## config.mk

```make
export PLATFORM = ihp-sg13g2
export DESIGN_NAME = row_feeder
export DESIGN_NICKNAME = d
export VERILOG_FILES = /design/src/rtl/smvm_pkg.sv /design/src/rtl/row_buffer.sv /design/src/rtl/row_feeder.sv
export SDC_FILE = /design/constraint.sdc
export NUM_CORES = 2
export LEC_CHECK = 0
export BUFFER_PORTS_ARGS = -buffer_cell sg13g2_buf_2
export CAP_MARGIN = 20
export CORE_UTILIZATION = 55
export CTS_CLUSTER_SIZE = 5
export DETAILED_ROUTE_END_ITERATION = 6
export PLACE_DENSITY_LB_ADDON = 0.25
export SLEW_MARGIN = 30
export SYNTH_ARGS = -nofsm -noshare
export SYNTH_HDL_FRONTEND = slang
export SYNTH_SLANG_ARGS = --single-unit
```

## constraint.sdc

```tcl
create_clock -name clk -period 4.7 [get_ports clk]
set_input_delay 0.94 -clock clk [delete_from_list [all_inputs] [get_ports clk]]
set_output_delay 0.94 -clock clk [all_outputs]
set_load 0.005 [all_outputs]
```

## src/rtl/smvm_pkg.sv

```systemverilog
// Shared types and defaults for the sparse matrix-vector row feeder.
package smvm_pkg;

  localparam int DEF_MAX_COLS = 16;
  localparam int DEF_DONE_GAP = 2;
  localparam int DATA_W       = 32;
  localparam int ENTRY_W      = 2 * DATA_W;
  localparam int ROWS_W       = 16;
  localparam int GAP_W        = 16;

  typedef enum logic [2:0] {
    IDLE,
    LOAD,
    DROP,
    ISSUE_HDR,
    ISSUE_COL,
    WAIT_DONE
  } feeder_state_e;

  // States in which the feeder takes words from upstream.
  function automatic logic is_input_state(feeder_state_e s);
    return (s == IDLE) || (s == LOAD) || (s == DROP);
  endfunction

endpackage

```

## src/rtl/row_buffer.sv

```systemverilog
// Row storage: one synchronous write port, one combinational read port.
// Contents are deliberately not reset; every read slot is written before use.
module row_buffer
  import smvm_pkg::*;
#(
  parameter int DEPTH = DEF_MAX_COLS,
  localparam int IDX_W = $clog2(DEPTH)
) (
  input  logic               clk,
  input  logic               wr_en,
  input  logic [IDX_W-1:0]   wr_idx,
  input  logic [ENTRY_W-1:0] wr_data,
  input  logic [IDX_W-1:0]   rd_idx,
  output logic [ENTRY_W-1:0] rd_data
);

  logic [ENTRY_W-1:0] mem_q [DEPTH];

  // Write one entry per accepted column word.
  always_ff @(posedge clk) begin
    if (wr_en) mem_q[wr_idx] <= wr_data;
  end

  assign rd_data = mem_q[rd_idx];

endmodule

```

## src/rtl/row_feeder.sv

```systemverilog
// Buffers one sparse row (header + n column entries) and replays it to the
// accumulator as a header pulse followed by n back-to-back column cycles.
//
// Handshake: a word transfers on a rising edge where in_valid and in_ready
// are both high; in_ready is registered and never depends on in_valid.
// All outputs are registered; their next values are derived from the next
// state so each output lines up with the state it belongs to.
module row_feeder
  import smvm_pkg::*;
#(
  parameter int MAX_COLS = DEF_MAX_COLS,
  parameter int DONE_GAP = DEF_DONE_GAP
) (
  input  logic              clk,
  input  logic              rst,
  input  logic              in_valid,
  output logic              in_ready,
  input  logic [DATA_W-1:0] in_a,
  input  logic [DATA_W-1:0] in_b,
  output logic [DATA_W-1:0] data_a,
  output logic [DATA_W-1:0] data_b,
  output logic              compute_start,
  input  logic              acc_done,
  output logic              busy,
  output logic              err_overflow,
  output logic [ROWS_W-1:0] rows_issued
);

  localparam int                IDX_W    = $clog2(MAX_COLS);
  localparam logic [DATA_W-1:0] MAX_N    = DATA_W'(MAX_COLS);
  localparam logic [GAP_W-1:0]  GAP_LOAD = GAP_W'(DONE_GAP);

  feeder_state_e state_q, state_d;

  logic [DATA_W-1:0] row_q, row_d;
  logic [DATA_W-1:0] n_q, n_d;
  logic [DATA_W-1:0] cnt_q, cnt_d;
  logic [GAP_W-1:0]  gap_q, gap_d;
  logic              err_q, err_d;
  logic [ROWS_W-1:0] rows_q, rows_d;

  logic              in_ready_q, in_ready_d;
  logic              busy_q, busy_d;
  logic              cs_q, cs_d;
  logic [DATA_W-1:0] da_q, da_d;
  logic [DATA_W-1:0] db_q, db_d;

  logic               accept;
  logic               last_cnt;
  logic               buf_we;
  logic [IDX_W-1:0]   buf_rd_idx;
  logic [ENTRY_W-1:0] buf_rd_data;

  assign accept   = in_valid & in_ready_q;
  // cnt_q counts words of the current phase; n_q >= 1 whenever this is used.
  assign last_cnt = (cnt_q == n_q - DATA_W'(1));

  row_buffer #(.DEPTH(MAX_COLS)) u_row_buffer (
    .clk     (clk),
    .wr_en   (buf_we),
    .wr_idx  (cnt_q[IDX_W-1:0]),
    .wr_data ({in_a, in_b}),
    .rd_idx  (buf_rd_idx),
    .rd_data (buf_rd_data)
  );

  // State register.
  always_ff @(posedge clk or posedge rst) begin
    if (rst) state_q <= IDLE;
    else     state_q <= state_d;
  end

  // Next state plus row bookkeeping (latched header, word counter, gap timer).
  always_comb begin
    state_d = state_q;
    row_d   = row_q;
    n_d     = n_q;
    cnt_d   = cnt_q;
    gap_d   = gap_q;
    err_d   = err_q;
    buf_we  = 1'b0;
    unique case (state_q)
      IDLE: begin
        if (accept) begin
          row_d = in_a;
          n_d   = in_b;
          cnt_d = '0;
          if (in_b == '0) begin
            state_d = ISSUE_HDR;
          end else if (in_b <= MAX_N) begin
            state_d = LOAD;
          end else begin
            state_d = DROP;
            err_d   = 1'b1;
          end
        end
      end
      LOAD: begin
        if (accept) begin
          buf_we = 1'b1;
          if (last_cnt) begin
            cnt_d   = '0;
            state_d = ISSUE_HDR;
          end else begin
            cnt_d = cnt_q + DATA_W'(1);
          end
        end
      end
      DROP: begin
        if (accept) begin
          if (last_cnt) begin
            cnt_d   = '0;
            state_d = IDLE;
          end else begin
            cnt_d = cnt_q + DATA_W'(1);
          end
        end
      end
      ISSUE_HDR: begin
        cnt_d = '0;
        if (n_q != '0) begin
          state_d = ISSUE_COL;
        end else begin
          state_d = WAIT_DONE;
          gap_d   = GAP_LOAD;
        end
      end
      ISSUE_COL: begin
        if (last_cnt) begin
          cnt_d   = '0;
          gap_d   = GAP_LOAD;
          state_d = WAIT_DONE;
        end else begin
          cnt_d = cnt_q + DATA_W'(1);
        end
      end
      WAIT_DONE: begin
        if (gap_q != '0) begin
          gap_d = gap_q - GAP_W'(1);
        end else if (acc_done) begin
          state_d = IDLE;
        end
      end
      default: state_d = IDLE;
    endcase
  end

  // Output next values, keyed on the state being entered.
  always_comb begin
    in_ready_d = is_input_state(state_d);
    busy_d     = (state_d != IDLE);
    cs_d       = (state_d == ISSUE_HDR);
    rows_d     = rows_q;
    da_d       = '0;
    db_d       = '0;
    buf_rd_idx = cnt_d[IDX_W-1:0];
    if (state_d == ISSUE_HDR) begin
      rows_d = rows_q + ROWS_W'(1);
      da_d   = row_d;
      db_d   = n_d;
    end else if (state_d == ISSUE_COL) begin
      da_d = buf_rd_data[ENTRY_W-1:DATA_W];
      db_d = buf_rd_data[DATA_W-1:0];
    end
  end

  // Datapath and output registers.
  always_ff @(posedge clk or posedge rst) begin
    if (rst) begin
      row_q      <= '0;
      n_q        <= '0;
      cnt_q      <= '0;
      gap_q      <= '0;
      err_q      <= 1'b0;
      rows_q     <= '0;
      in_ready_q <= 1'b0;
      busy_q     <= 1'b0;
      cs_q       <= 1'b0;
      da_q       <= '0;
      db_q       <= '0;
    end else begin
      row_q      <= row_d;
      n_q        <= n_d;
      cnt_q      <= cnt_d;
      gap_q      <= gap_d;
      err_q      <= err_d;
      rows_q     <= rows_d;
      in_ready_q <= in_ready_d;
      busy_q     <= busy_d;
      cs_q       <= cs_d;
      da_q       <= da_d;
      db_q       <= db_d;
    end
  end

  assign in_ready      = in_ready_q;
  assign busy          = busy_q;
  assign compute_start = cs_q;
  assign data_a        = da_q;
  assign data_b        = db_q;
  assign err_overflow  = err_q;
  assign rows_issued   = rows_q;

endmodule

```

==> impl_metrics.json <==
{
  "vias_per_cell": 6.27,
  "synth_common_cells": "1223 x dfrbpq_1, 1096 x mux2_1, 308 x buf_1",
  "drc": 0,
  "drt_first_pass_iters": 4,
  "ys_top_cells_by_area": "dfrbpq_1 59%, mux2_1 19%, mux4_1 9.6%",
  "worstPathRequired_ps": 4980,
  "synth_cells": 3786,
  "cp-start-kind": "register",
  "area_growth_pct": 22.6,
  "ant_nets": 0,
  "rr_endpoint": "data_b[26]",
  "vdd_ir_drop_max_v": 0.00522,
  "drv_fanout": 1,
  "setup_viol": 0,
  "diodes": 0,
  "place_inst": 5025,
  "rsz0062_at_grt": "no",
  "cts_made_buffers": 326,
  "synth_area_um2": 102000,
  "port_buffers": 151,
  "wl_per_cell_um": 36.5,
  "tns_ps": 0,
  "synth_ff_type": "dfrbpq_1",
  "relSlewSlack_pct": 60.1,
  "io_pins": 152,
  "num_vias": 33600,
  "cts_setup_buffers": 0,
  "antenna_found_initial": 0,
  "die_area_um2": 217000,
  "gp_congestion": 0.461,
  "synth-seq-area-share_pct": 58.7,
  "violations": "max-fanout violations",
  "powerDensity_nw_per_um2": 276,
  "nets": 5421,
  "post-place-ws_ps": 654,
  "ys_ff_latch": 1223,
  "p_total_mw": 34.6,
  "grt_remaining_overflow": 0,
  "synth_top_area_share_pct": 58.7,
  "grt_usage_pct": 11.5,
  "cp_max_fo": 8,
  "fin_skew_ps": 9.38,
  "p_leak_nw": 4750,
  "dp_hpwl_um": 139000,
  "endpoint": "data_b[26]",
  "hold_violations": 0,
  "r2r_setup_slack_ps": 700,
  "tightest_slew_ps": 1000,
  "fin_cells": 5363,
  "htreeDepth": 6,
  "cts_resized": 0,
  "cts_buffer_depth": 4,
  "max_cap_violations": 0,
  "core-area_um2": 184000,
  "r2r_cells": 15,
  "min_period_over_period_pct": 85.1,
  "grt_pass1_wl_um": 291000,
  "clk_latency_ps": 420,
  "rows": 113,
  "yosys_warnings": 1,
  "synth_most_common_cell": "dfrbpq_1",
  "drtIter0Drc": 1667,
  "regToRegStartpoint": "n_q[5]",
  "clock-sinks": 1223,
  "tap_cells": 0,
  "crit_start": "n_q[5]",
  "cp_data_arrival_time_ps": 4290,
  "ctsHoldBuffers": 0,
  "criticalPathCategory": "register to register",
  "hp-class": "register to register",
  "yosys.cell_types.count": 37,
  "period_needed_ps": 4000,
  "yosys.area.top_type": "dfrbpq_1",
  "die_h_um": 466,
  "final_layout_size_suffix_gt1_share_pct": 10.9,
  "utilization_pct": 68.1,
  "fin_ws_ps": 699,
  "initial_core_util_pct": 55.5,
  "syn-mean-instance-area_um2": 27.0,
  "grt_pass1_vias": 36600,
  "die_w_um": 466,
  "fmax_mhz": 250,
  "root_buffer": "buf_16",
  "nFillCells": 7391,
  "drv_slew": 0,
  "clkTransAtPathRegs_ps": 20,
  "cts_tree": "done",
  "routed_wl_um": 196000,
  "grt_start_max_net_pins": 17,
  "end_kind": "register",
  "status": "complete, but fails checks"
}
==> flip-flops by register name, summed over array words and instances, names as in the netlist <==
register	cells
state_q	3
u_row_buffer.mem_q	1024
compute_start	1
n_q	32
cnt_q	32
err_overflow	1
data_a	32
row_q	32
in_ready	1
busy	1
gap_q	16
rows_issued	16
data_b	32
==> worst max-delay path, cell delays in order (launching register included) <==
cell and delay (ps):
dfrbpq_1 230, nor4_2 370, and3_1 230, buf_1 170, and4_1 220, mux2_1 170
a21oi_1 140, and3_2 200, buf_1 160, a21oi_1 100, o21ai_1 320, nor2b_1 680
buf_2 340, buf_1 260, a22oi_1 160, nand3_1 90
==> layout make-up <==
cell class	count	area [µm²]	share of cell area, %
Multi-Input combinational cell	2082	37000	29.6
Clock inverter	1	7.26	0.00580
Clock buffer	337	15300	12.2
Inverter	27	149	0.119
Timing Repair Buffer	669	5420	4.33
Sequential cell	1223	59900	47.8
Tie cell	1024	7430	5.94
==> per-stage QoR <==
| stage | instance area, µm² | hold slack, ps |
|---|---|---|
| final | 125000 | 275 |
| after global routing | 125000 | 294 |
| after CTS | 125000 | 278 |
| after detailed placement | 110000 | 272 |
| after global placement | 110000 | 271 |
| after floorplan | 110000 | 263 |
==> metal layers <==
metal | vias to the layer above | global-route usage, % | wire length (µm)
Metal5 | - | 0 | 51
Metal4 | 7 | 0.195 | 3480
Metal3 | 504 | 18.9 | 87900
Metal2 | 15900 | 27.6 | 104000
Metal1 | 17200 | - | -
==> cells by family (layout without fill, tap and decap cells) <==
family	count (synthesis)	count (layout)	share of synthesized area (%)
XOR/XNOR	65	65	0.924
other	1	1024	0.00711
multiplexers	1352	1352	29.0
flip-flops	1223	1223	58.7
buffers and inverters	480	1034	5.07
AND/OR/NAND/NOR	452	452	4.09
AO/OA/AOI/OAI	213	213	2.20
==> where the power goes <==
group	internal, mW	switching, mW
combinational	3.10	1.79
sequential	15.0	0.330
clock	10.4	3.98
total	28.5	6.09
==> cell usage in the layout, fill, tap and decap left out, drive strengths merged <==
cell	count
a21o	7
and2	17
o21ai	50
a221oi	7
buf	1006
nor2b	24
mux2	1096
nand4	24
a22oi	132
xnor2	43
mux4	256
or4	6
and3	11
or3	3
a21oi	17
dfrbpq	1223
tiehi	1024
nor4	27
or2	10
nor2	61
inv	28
and4	7
xor2	22
nor3	27
nand2	114
nand3b	5
nand3	101
nand2b	15
==> worst min path at each step <==
stage | cells past startpoint | start | endpoint
5_1_grt | 1 | rows_issued[15] | rows_issued[15]
2_1_floorplan | 2 | gap_q[15] | gap_q[15]
3_3_place_gp | 1 | err_overflow | err_overflow
4_1_cts | 1 | rows_issued[15] | rows_issued[15]
3_5_place_dp | 1 | rows_issued[15] | rows_issued[15]
6_report | 1 | rows_issued[15] | rows_issued[15]
(Power assumes the default switching activity.)
